File: config.mk
export PLATFORM = asap7
export DESIGN_NAME = mfp_bot_handshake
export DESIGN_NICKNAME = d
export VERILOG_FILES = /design/src/rtl/mfp_bot_pkg.sv /design/src/rtl/mfp_sync_edge.sv /design/src/rtl/mfp_bot_handshake.sv
export SDC_FILE = /design/constraint.sdc
export NUM_CORES = 1
export LEC_CHECK = 0
export ABC_AREA = 1
export BUFFER_PORTS_ARGS = -buffer_cell BUFx2_ASAP7_75t_R
export CAP_MARGIN = 30
export CORE_MARGIN = 1
export CORE_UTILIZATION = 42
export CORNER = BC
export DETAILED_ROUTE_END_ITERATION = 8
export HOLD_SLACK_MARGIN = 5.0
export SLEW_MARGIN = 20
export SYNTH_ARGS = -nofsm -noshare
export SYNTH_HDL_FRONTEND = slang
export SYNTH_HIERARCHICAL = 1
export SYNTH_MINIMUM_KEEP_SIZE = 0
export SYNTH_SLANG_ARGS = --single-unit
export TNS_END_PERCENT = 5
File: constraint.sdc
# times in ps, capacitances in fF
create_clock -name HCLK -period 300 [get_ports HCLK]
set_clock_uncertainty 20 [all_clocks]
set_input_delay 30 -clock HCLK [delete_from_list [all_inputs] [get_ports HCLK]]
set_output_delay 30 -clock HCLK [all_outputs]
set_load 1 [all_outputs]
File: src/rtl/mfp_bot_pkg.sv
// Shared definitions for the Rojobot update handshake: FSM encoding and
// default build constants.
package mfp_bot_pkg;

  typedef enum logic [1:0] {
    IDLE    = 2'd0,
    PENDING = 2'd1,
    ACKED   = 2'd2
  } bot_state_e;

  localparam int unsigned SYNC_STAGES_DEF    = 2;
  localparam int unsigned TIMEOUT_CYCLES_DEF = 1000000;
  localparam int unsigned MISS_W_DEF         = 8;

endpackage

File: src/rtl/mfp_sync_edge.sv
// Multi-flop synchronizer with rising-edge detector; reusable for any slow
// asynchronous level input such as the Rojobot strobe or push-buttons.
module mfp_sync_edge #(
  parameter int unsigned STAGES = 2
) (
  input  logic clk_i,
  input  logic rst_i,
  input  logic d_i,
  output logic evt_o
);

  logic [STAGES-1:0] sync_q;
  logic              sync_d_q;
  logic [STAGES:0]   prime_q;

  // prime_q masks the edge detector until the chain and its delay flop hold
  // real samples, so an input already high at reset release is not an edge.
  always_ff @(posedge clk_i or posedge rst_i) begin
    if (rst_i) begin
      sync_q   <= '0;
      sync_d_q <= 1'b0;
      prime_q  <= '0;
    end else begin
      sync_q   <= {sync_q[STAGES-2:0], d_i};
      sync_d_q <= sync_q[STAGES-1];
      prime_q  <= {prime_q[STAGES-1:0], 1'b1};
    end
  end

  assign evt_o = sync_q[STAGES-1] & ~sync_d_q & prime_q[STAGES];

endmodule

File: src/rtl/mfp_bot_handshake.sv
// Rojobot-to-CPU update handshake: sticky update flag with info snapshot,
// one-deep newest-wins queue, overrun counting and acknowledge timeout.
module mfp_bot_handshake
  import mfp_bot_pkg::*;
#(
  parameter int unsigned SYNC_STAGES    = SYNC_STAGES_DEF,
  parameter int unsigned TIMEOUT_CYCLES = TIMEOUT_CYCLES_DEF,
  parameter int unsigned MISS_W         = MISS_W_DEF
) (
  input  logic              HCLK,
  input  logic              SI_Reset,
  input  logic              bot_upd_raw,
  input  logic [31:0]       bot_info_raw,
  input  logic              IO_INT_ACK,
  input  logic              clr_stats,
  output logic              IO_BotUpdt_Sync,
  output logic [31:0]       IO_BotInfo,
  output logic              upd_irq,
  output logic [MISS_W-1:0] miss_cnt,
  output logic              overrun,
  output logic              ack_timeout
);

  localparam int unsigned     TMR_W   = $clog2(TIMEOUT_CYCLES + 1);
  localparam logic [TMR_W-1:0] TMR_MAX = TMR_W'(TIMEOUT_CYCLES);
  localparam logic [TMR_W-1:0] TMR_HIT = TMR_W'(TIMEOUT_CYCLES - 1);

  bot_state_e        state_q, state_d;
  logic              upd_evt;
  logic              present, miss_evt, timeout_evt;
  logic              q_vld_q, q_vld_d;
  logic [31:0]       q_info_q, q_info_d;
  logic [31:0]       info_q, info_d;
  logic              irq_q, irq_d;
  logic [TMR_W-1:0]  timer_q, timer_d;
  logic [MISS_W-1:0] miss_q, miss_d;
  logic              overrun_q, overrun_d;
  logic              ato_q, ato_d;

  mfp_sync_edge #(
    .STAGES (SYNC_STAGES)
  ) u_sync_edge (
    .clk_i (HCLK),
    .rst_i (SI_Reset),
    .d_i   (bot_upd_raw),
    .evt_o (upd_evt)
  );

  always_ff @(posedge HCLK or posedge SI_Reset) begin
    if (SI_Reset) begin
      state_q   <= IDLE;
      q_vld_q   <= 1'b0;
      info_q    <= '0;
      irq_q     <= 1'b0;
      timer_q   <= '0;
      miss_q    <= '0;
      overrun_q <= 1'b0;
      ato_q     <= 1'b0;
    end else begin
      state_q   <= state_d;
      q_vld_q   <= q_vld_d;
      info_q    <= info_d;
      irq_q     <= irq_d;
      timer_q   <= timer_d;
      miss_q    <= miss_d;
      overrun_q <= overrun_d;
      ato_q     <= ato_d;
    end
  end

  // Queue payload is only meaningful while q_vld_q is set.
  always_ff @(posedge HCLK) begin
    q_info_q <= q_info_d;
  end

  always_comb begin
    state_d = state_q;
    unique case (state_q)
      IDLE:    if (upd_evt || q_vld_q) state_d = PENDING;
      PENDING: if (IO_INT_ACK)         state_d = ACKED;
      ACKED:   if (!IO_INT_ACK)        state_d = IDLE;
      default:                         state_d = IDLE;
    endcase
  end

  always_comb begin
    present     = (state_q == IDLE) && (upd_evt || q_vld_q);
    miss_evt    = upd_evt && (state_q != IDLE) && q_vld_q;
    timeout_evt = (state_q == PENDING) && (timer_q == TMR_HIT);

    q_vld_d  = q_vld_q;
    q_info_d = q_info_q;
    info_d   = info_q;
    irq_d    = present;

    // An older queued update is presented first; a simultaneous new event
    // takes its place in the queue.
    if (present) begin
      info_d  = q_vld_q ? q_info_q : bot_info_raw;
      q_vld_d = upd_evt && q_vld_q;
      if (upd_evt && q_vld_q) q_info_d = bot_info_raw;
    end else if (upd_evt && (state_q != IDLE)) begin
      q_vld_d  = 1'b1;
      q_info_d = bot_info_raw;
    end

    if ((state_q == PENDING) && (state_d == PENDING))
      timer_d = (timer_q == TMR_MAX) ? timer_q : timer_q + 1'b1;
    else
      timer_d = '0;

    if (miss_evt)
      miss_d = clr_stats ? MISS_W'(1) : ((miss_q == '1) ? miss_q : miss_q + 1'b1);
    else
      miss_d = clr_stats ? '0 : miss_q;

    overrun_d = miss_evt || (overrun_q && !clr_stats);
    ato_d     = timeout_evt || (ato_q && !clr_stats);
  end

  assign IO_BotUpdt_Sync = (state_q == PENDING);
  assign IO_BotInfo      = info_q;
  assign upd_irq         = irq_q;
  assign miss_cnt        = miss_q;
  assign overrun         = overrun_q;
  assign ack_timeout     = ato_q;

endmodule

### After elaboration in Yosys (flattened, before gate mapping)

Index checks and enable logic that the tools add are counted.

| word-level totals | value |
|---|---|
| logic and storage cells | 60 |
| input port bits | 37 |
| flip-flop bits (word level) | 104 |
| output and inout port bits | 44 |

| operators by class | value |
|---|---|
| eq/ne operators | 9 |
| add/sub/neg operators | 2 |
| bitwise operators | 3 |
| reduce and logical (&&, ||, !) cells | 18 |
| multiplexer cells | 16 |

Operator list:

| operator | count |
|---|---|
| $mux 32 | 4 |
| $eq 20x20->1 const B | 2 |
| $mux 20 | 2 |
| $mux 8 | 4 |
| $add 20x1->20 const B | 1 |
| $add 8x1->8 const B | 1 |
| $eq 8x8->1 const B | 1 |
| $logic_and 1x1->1 | 8 |
| $mux 2 | 3 |
| $pmux 2 s3 | 1 |
| $reduce_bool 2->1 | 3 |
| $eq 2x1->1 const B | 2 |
| $ne 2x2->1 const B | 2 |
| $reduce_and 2->1 | 2 |
| $logic_or 1x1->1 | 3 |
| $and 1x1->1 | 2 |
| $eq 2x2->1 const B | 1 |
| $logic_not 2->1 | 1 |
| $mux 1 | 2 |
| $ne 2x1->1 const B | 1 |
| $logic_not 1->1 | 1 |
| $not 1->1 | 1 |

### Longest topological paths before layout

Gate-level depths: netlist of the first run.

| logic depth | value |
|---|---|
| depth in word-level cells | 9 |
| depth in mapped cells | 8 |
| depth with buffers taken out | 8 |

### Cells and area by module

Netlist of the first run, hierarchy kept.

By module, submodules not included:

| module | cells each | sequential area each (um^2) | area an instance (um^2) | times used |
|---|---|---|---|---|
| mfp_bot_handshake | 575 | 34.350 | 76.064 | 1 |
| mfp_sync_edge | 14 | 2.274 | 2.916 | 1 |

### Worst setup path before layout of the first run

Ideal clock, no wire load.

| timing | value |
|---|---|
| kind | flip-flop to flip-flop |
| start | register u_sync_edge.sync_q[1] |
| end | register miss_q[2] (netlist: miss_cnt[2]) |
| cell stages (with the launch flop) | 8 |
| slack | 106.9 ps |
| path buffers | 0 |
| clock period less this slack | 193.1 ps |
| arrival | 157.6 ps |
| setup time | 15.5 ps |
| required time | 264.5 ps |
| cells stage by stage | DFFASRHQNx1 > NOR3x2 > INVx1 > NOR2x1 > NAND2x2 > AND2x2 > AOI21x1 > OAI21x1 |

| between the ends | value |
|---|---|
| cells in the longest elaborated chain, start to end | 6 |
| elaborated cells between the ends (all ways) | 7 |
| those cells by class | mux: 1; bitwise: 2; reduce/logical: 4 |

Ends and longest elaborated chain:

| what | line | text |
|---|---|---|
| start: declaration | mfp_sync_edge.sv:12 | `logic [STAGES-1:0] sync_q;` |
| start signal: assignment | mfp_sync_edge.sv:24 | `sync_q <= {sync_q[STAGES-2:0], d_i};` |
| $and 1x1->1 (*) (2 in a row) | mfp_sync_edge.sv:30 | `assign evt_o = sync_q[STAGES-1] & ~sync_d_q & prime_q[STAGES];` |
| via upd_evt | mfp_bot_handshake.sv:29 | `logic upd_evt;` |
| $logic_and 1x1->1 (*) (2 in a row) | mfp_bot_handshake.sv:88 | `miss_evt = upd_evt && (state_q != IDLE) && q_vld_q;` |
| $reduce_bool 2->1 (no line) | -- |  |
| $reduce_and 2->1 (no line) | -- |  |
| end signal: assignment | mfp_bot_handshake.sv:65 | `miss_q <= miss_d;` |
| end: declaration | mfp_bot_handshake.sv:36 | `logic [MISS_W-1:0] miss_q, miss_d;` |

Mark *: on every way through the listed nets, which the timed path passes. The rest lies on a longest branch.
A chain may end at the register's enable or synchronous reset.

### Worst setup path after layout of the first run

| timing | value |
|---|---|
| start | register u_sync_edge.sync_q[1] |
| end | register info_q[8] (netlist: IO_BotInfo[8]) |

| between the ends | value |
|---|---|
| cells in the longest elaborated chain, start to end | 4 |

Ends and longest elaborated chain:

| what | line | text |
|---|---|---|
| $and 1x1->1 (2 in a row) | mfp_sync_edge.sv:30 |  |
| via upd_evt | mfp_bot_handshake.sv:29 |  |
| $logic_or 1x1->1 | mfp_bot_handshake.sv:87 | `present = (state_q == IDLE) && (upd_evt \|\| q_vld_q);` |
| $logic_and 1x1->1 | mfp_bot_handshake.sv:87 |  |
| end signal: assignment | mfp_bot_handshake.sv:62 | `info_q <= info_d;` |
| end: declaration | mfp_bot_handshake.sv:33 | `logic [31:0] info_q, info_d;` |

The timed path passes the listed nets, and every way through them passes these cells.

==> results of run 1 <==
what timing repair did:
| action | in CTS | in global routing |
|---|---|---|
| endpoints found under the hold margin | 108 | 1 |
| hold buffers | 80 | 1 |
| resized for setup | 0 | 0 |
cells by family after synthesis:
logic type	after synthesis	share of synthesized area
xor+xnor	2	0.00425
other cells	2	0.00111
flops	104	0.464
simple gates	178	0.222
fa+ha+maj	1	0.00166
compound gates	136	0.199
buf+inv	166	0.109
final cells by class:
| type | count | area share |
|---|---|---|
| clock buffers | 14 | 0.0246 |
| repair buffers | 168 | 0.129 |
| multi-input cells | 317 | 0.344 |
| clock inverters | 2 | 0.00149 |
| well taps | 100 | 0.0298 |
| flip-flops and latches | 104 | 0.374 |
| inverters | 142 | 0.0644 |
| tie cells | 73 | 0.0326 |
layout by cell type (no fill, tap or decap), drive strengths merged:
| master | count |
|---|---|
| TIEHI | 73 |
| MAJ | 1 |
| OR2 | 1 |
| INV | 144 |
| NAND2 | 34 |
| AO21 | 74 |
| BUF | 182 |
| AOI211 | 32 |
| AND3 | 11 |
| AND2 | 6 |
| NAND3 | 7 |
| OR4 | 1 |
| DFFHQN | 32 |
| AOI21 | 10 |
| OAI21 | 17 |
| NOR2 | 110 |
| AND4 | 5 |
| DFFASRHQN | 72 |
| OA21 | 3 |
| NOR3 | 3 |
| XOR2 | 2 |
worst paths after layout:
path,cells after the start,slack (ps),from,endpoint
max in group asynchronous,7,164,SI_Reset,timer_q[14]
worst max-delay path,6,63,u_sync_edge/sync_q[1],IO_BotInfo[8]
min in group asynchronous,7,19,SI_Reset,u_sync_edge/sync_q[0]
worst min register to register,1,10,u_sync_edge/sync_q[0],u_sync_edge/sync_q[1]
worst min-delay path,5,7,IO_INT_ACK,state_q[1]
worst max register to register,6,63,u_sync_edge/sync_q[1],IO_BotInfo[8]
state kept, by name (all words and copies together) (netlist names):
signal                flops
miss_cnt                  8
overrun                   1
u_sync_edge/prime_q       3
ack_timeout               1
timer_q                  20
q_info_q                 32
state_q                   2
upd_irq                   1
q_vld_q                   1
u_sync_edge/sync_d_q      1
IO_BotInfo               32
u_sync_edge/sync_q        2
report_power, final:
group | total (W) | switching, W | leakage (nW) | internal [W]
clock | 0.000396 | 0.000176 | 2.27 | 0.000220
combinational | 0.000649 | 0.000353 | 27.2 | 0.000296
sequential | 0.000783 | 0.0000580 | 12.8 | 0.000725
total | 0.00183 | 0.000587 | 42.3 | 0.00124
per-stage QoR:
stage	utilization	setup WS [ps]	total power (W)	instance area, um2	hold WS [ps]
5_1_grt	0.531	55.4	0.00190	97.8	5.23
6_report	0.531	63.5	0.00183	97.8	7.31
3_5_place_dp	0.485	66.6	0.00143	89.4	11.5
2_1_floorplan	-	107	0.00128	82.1	0.0282
4_1_cts	0.530	64.8	0.00184	97.8	5.10
3_3_place_gp	0.485	69.3	0.00142	89.4	11.4
metal layers:
layer | vias to the layer above | part of all wire | GRT usage
M1 | 2181 | - | -
M2 | 2913 | 0.40 | 0.156
M3 | 211 | 0.49 | 0.148
M4 | 48 | 0.073 | 0.0241
M5 | 0 | 0.032 | 0.0218
M6 | 0 | 0 | 0
M7 | - | 0 | 0
critical path: stages, from the launching register on:
cell,delay [ps]
DFFASRHQNx1,56
NOR3x2,17
INVx1,12
AO21x2,51
BUFx6f,34
AOI211x1,14
AO21x2,16
==> metrics.md, run 1 <==
| Metric | Value |
|---|---|
| H-tree depth | 3 |
| Total die area | 247 um2 |
| Multi-input combinational cell area | 33.7 um2 |
| Most frequent cell after synthesis | INVx1 |
| Synth warn | 33 |
| First-pass GRT wire length | 2320 um |
| Min Tclk post-route | 237 ps |
| Crit Path Class | reg2reg |
| CTS buffer count | 9 |
| I/O Buffers | 80 |
| Routed wl M4 | 102 um |
| I/O Pins | 81 |
| Fin cells | 920 |
| Initial core utilization | 0.428 |
| Hold Fails Final Rpt | 0 |
| Num rows | 50 |
| Area leader, netlist | DFFASRHQNx1 |
| All-Layer GR Usage | 0.0717 |
| Setup crit end kind | register |
| CP required | 317 ps |
| WL/cell | 1.52 um |
| Fin nets | 852 |
| Syn-to-layout area delta | 23.9% |
| CTS sink cnt | 104 |
| Initial drt markers | 103 |
| Drt via density | 5.82 |
| Remaining antenna violation count | 0 |
| Vias post-DR | 5,353 |
| Share of cells above drive strength 1 | 0.279 |
| Fin. max-slew vios | 0 |
| Post-synthesis instance total | 589 |
| Vias in the first global route | 5,215 |
| Slew HR | 0.664 |
| Crit-path max FO | 28 |
| Avg Cell Area, Syn | 0.134 um2 |
| Cells taking the most area after synthesis | DFFASRHQNx1 (35%), DFFHQNx1 (12%), NOR2x1 (11%) |
| Ant. Diodes | 0 |
| VDD IR max | 5.24 mV |
| M2 wire length | 561 um |
| FILL cells | 992 |
| Yosys reg bits | 104 |
| DRC viols | 0 |
| Worst slew pin tran | 107 ps |
| Period utilisation layout | 0.788 |
| DP HPWL | 1020 um |
| CTS tree | done |
| Fmax | 4.23 GHz |
| Status | finished, final reports clean |
| Worst-Skew Late Latency | 50 ps |
| Ys async rst share | 0.692 |
| PwrDens | 18,700 nW/um2 |
| Worst endpoint data arrival time | 254 ps |
| Yosys cell types | 32 |
| Final Setup Violations | 0 |
| HP Class | in2reg |
| Total gr overflow | 0 |
| Top FF cell, synth | DFFASRHQNx1 |
| CTS clk-pin slew, worst paths | 21 ps |
| Leak | 42.3 nW |
| Routed wl M3 | 687 um |
| Pin count of the biggest net entering global routing | 65 |
| Placed insts | 823 |
| Gp weighted congestion | 0.541 |
| Worst Setup Start Kind | register |
| Pre-antenna DRT Iters | 2 |
| Core area | 184 um2 |
| Synth top cells by count | INVx1 (138), NOR2x1 (102), DFFASRHQNx1 (72) |
| Die W | 15.7 um |
| RSZ-0062 raised after global routing | false |
| Total negative slack | 0 ps |
| WL final | 1400 um |
| Postcts setup bufs | 0 |
| Clk root buf | BUFx4 |
| Synth top area share | 0.346 |
| Sequential element share of the synthesized area | 0.464 |
| Die Y | 15.7 um |
| Mapped cell area | 79.0 um2 |
| Max-Cap Viols | 0 |
| CTS max path bufs | 2 |
| Storage element area | 36.6 um2 |
(Power assumes the default switching activity.)
==> run 2: changes to the inputs <==
clock period = 220 ps   (was 300 ps; I/O delays follow)
==> run 2 against run 1 <==
Global-route usage increased by 0.51 points. Sequential power is 37% higher. Non-clock buffer count increased by 54. Fmax grew 13%. Count of clock-buffer cells in the layout decreased by 2. First-iteration DRC count decreased by 13%. Utilization up 2.0 points. Total power rose by 34%. Highest routed layer unchanged. Register-to-register slack lost 53 ps. Combinational power is 41% higher. Sequential share of layout area down 1.4 points. Final area grew 3.8%.
==> metrics.md, run 2 (synthesis gave the netlist of run 1 again) <==
| Metric | Value |
|---|---|
| Status | finished, final reports clean (unchanged) |
| Most frequent cells in the layout | BUFx2 (212), INVx1 (137), NOR2x1 (102) (was BUFx2 (162), INVx1 (137), NOR2x1 (102)) |
| WL/cell | 1.52 um (about the same) |
| First-pass GRT wire length | 2490 um (was 2320 um) |
| Pre-CTS setup slack | 13.9 ps (was 66.6 ps) |
| Finished Cell Area | 102 um2 (was 97.8 um2) |
| PwrDens | 24,100 nW/um2 (was 18,700 nW/um2) |
| Total gr overflow | 0 (unchanged) |
| Core area | 184 um2 (unchanged) |
| Total negative slack | 0 ps (unchanged) |
| Setup WS post-layout | 10.8 ps (was 63.5 ps) |
| Pre-antenna DRT Iters | 4 (was 2) |
| Initial drt markers | 90 (was 103) |
| Fmax | 4.78 GHz (was 4.23 GHz) |
| HP Class | in2reg (unchanged) |
| Crit-path max FO | 6 (was 28) |
| Syn-to-layout area delta | 28.5% (was 23.9%) |
| Leading cell type in the layout, fill and taps excluded | BUFx2 (unchanged) |
| H-tree depth | 3 (unchanged) |
| Clk root buf | BUFx4 (unchanged) |
| Worst slew pin tran | 114 ps (was 107 ps) |
| Vias post-DR | 5,633 (was 5,353) |
| Die Y | 15.7 um (unchanged) |
| Gp weighted congestion | 0.552 (was 0.541) |
| Worst endpoint data arrival time | 224 ps (was 254 ps) |
| Initial core utilization | 0.428 (unchanged) |
| Fin. max-slew vios | 0 (unchanged) |
| Final Setup Violations | 0 (unchanged) |
| GRT Max-Usage Layer | M2 (unchanged) |
| Drt via density | 5.78 (was 5.82) |
| R2R depth | 7 (was 6) |
| Setup crit end kind | register (unchanged) |
| Slew HR | 0.643 (was 0.664) |
| CTS clk-pin slew, worst paths | 22 ps (was 21 ps) |
| Max-Cap Viols | 0 (unchanged) |
| HP Start | bot_info_raw[0] (was IO_INT_ACK) |
| Fin nets | 906 (was 852) |
| RSZ-0062 raised after global routing | false (unchanged) |
| Vias in the first global route | 5,576 (was 5,215) |
| Worst reg2reg path startpoint | u_sync_edge/sync_q[1] (unchanged) |
| Remaining antenna violation count | 0 (unchanged) |
| Setup crit start | u_sync_edge/sync_q[1] (unchanged) |
| VDD IR max | 6.80 mV (was 5.24 mV) |
| Worst-Skew Late Latency | 50 ps (about the same) |
| Hold Fails Final Rpt | 0 (unchanged) |
| DP HPWL | 1040 um (was 1020 um) |
| Total die area | 247 um2 (unchanged) |
| CP required | 235 ps (was 317 ps) |
| Post-CTS Resized | 0 (unchanged) |
| Dpl cell area | 89.9 um2 (was 89.4 um2) |
| Die W | 15.7 um (unchanged) |
| Postcts setup bufs | 0 (unchanged) |
| CTS max path bufs | 2 (unchanged) |
| Pin count of the biggest net entering global routing | 37 (was 65) |
| Min Tclk post-route | 209 ps (was 237 ps) |
| CTS sink cnt | 104 (unchanged) |
| Period utilisation layout | 0.951 (was 0.788) |
| Leak | 44.7 nW (was 42.3 nW) |
| All-Layer GR Usage | 0.0768 (was 0.0717) |
| Ant. Diodes | 0 (unchanged) |
| Worst Setup Start Kind | register (unchanged) |
| Crit Path Class | reg2reg (unchanged) |
| CTS buffer count | 9 (unchanged) |
| Hold Path Cell Cnt | 6 (was 5) |
| Global Route M3 Usage | 0.163 (was 0.148) |
| Share of cells above drive strength 1 | 0.324 (was 0.279) |
| WL final | 1480 um (was 1400 um) |
| GR M2 Demand/Resource | 0.166 (was 0.156) |
| Num rows | 50 (unchanged) |
| CTS tree | done (unchanged) |
| I/O Pins | 81 (unchanged) |
| Hold Slack | 6.85 ps (was 7.31 ps) |
| I/O Buffers | 80 (unchanged) |
| M4 Resource Use GR | 0.0207 (was 0.0241) |
| DRC viols | 0 (unchanged) |
run 2: final timing paths:
check | endpoint | slack, ps
max | miss_cnt[2] | 11
min | IO_BotInfo[0] | 7
max reg2reg | miss_cnt[2] | 11
min reg2reg | u_sync_edge/prime_q[2] | 10
max in group asynchronous | IO_BotInfo[3] | 97
min in group asynchronous | u_sync_edge/sync_q[0] | 12
run 2: layout make-up:
cell class	count	area (um2)
Clock inverter	4	0.394
Timing Repair Buffer	222	16.8
Tie cell	73	3.19
Inverter	142	6.30
Clock buffer	12	1.66
Fill cell	1005	82.9
Sequential cell	104	36.6
Tap cell	100	2.92
Multi-Input combinational cell	317	33.7
run 2: worst max-delay path: stages, from the launching register on:
cell and delay [ps]:
DFFASRHQNx1 55, NOR3x2 19, INVx1 13, NOR2x1 13
NAND2x2 18, AND2x2 20, AOI21x1 20, OAI21x1 14
run 2: report_power, final:
part           switching, W  leakage [nW]  internal [W]
Sequential        0.0000817          12.8      0.000988
Combinational      0.000488          30.1      0.000425
Clock              0.000254          1.72      0.000210
Total              0.000824          44.7       0.00162
run 2: repair_timing:
action	CTS	global route
hold buffers	131	0
endpoints found under the setup margin	0	0
hold endpoints to repair	119	0
run 2: per-layer routing:
metal,wire length [um],share of wire
M6,0,0
M7,0,0
M5,47,0.032
M3,756,0.51
M4,93,0.063
M2,585,0.39
run 2: per-stage QoR:
| stage | utilization | std cells | total power [W] |
|---|---|---|---|
| after floorplan | - | 660 | 0.00175 |
| after CTS | 0.550 | 974 | 0.00246 |
| final | 0.550 | 974 | 0.00245 |
| after global placement | 0.488 | 827 | 0.00195 |
| after detailed placement | 0.488 | 827 | 0.00195 |
| after global routing | 0.550 | 974 | 0.00254 |
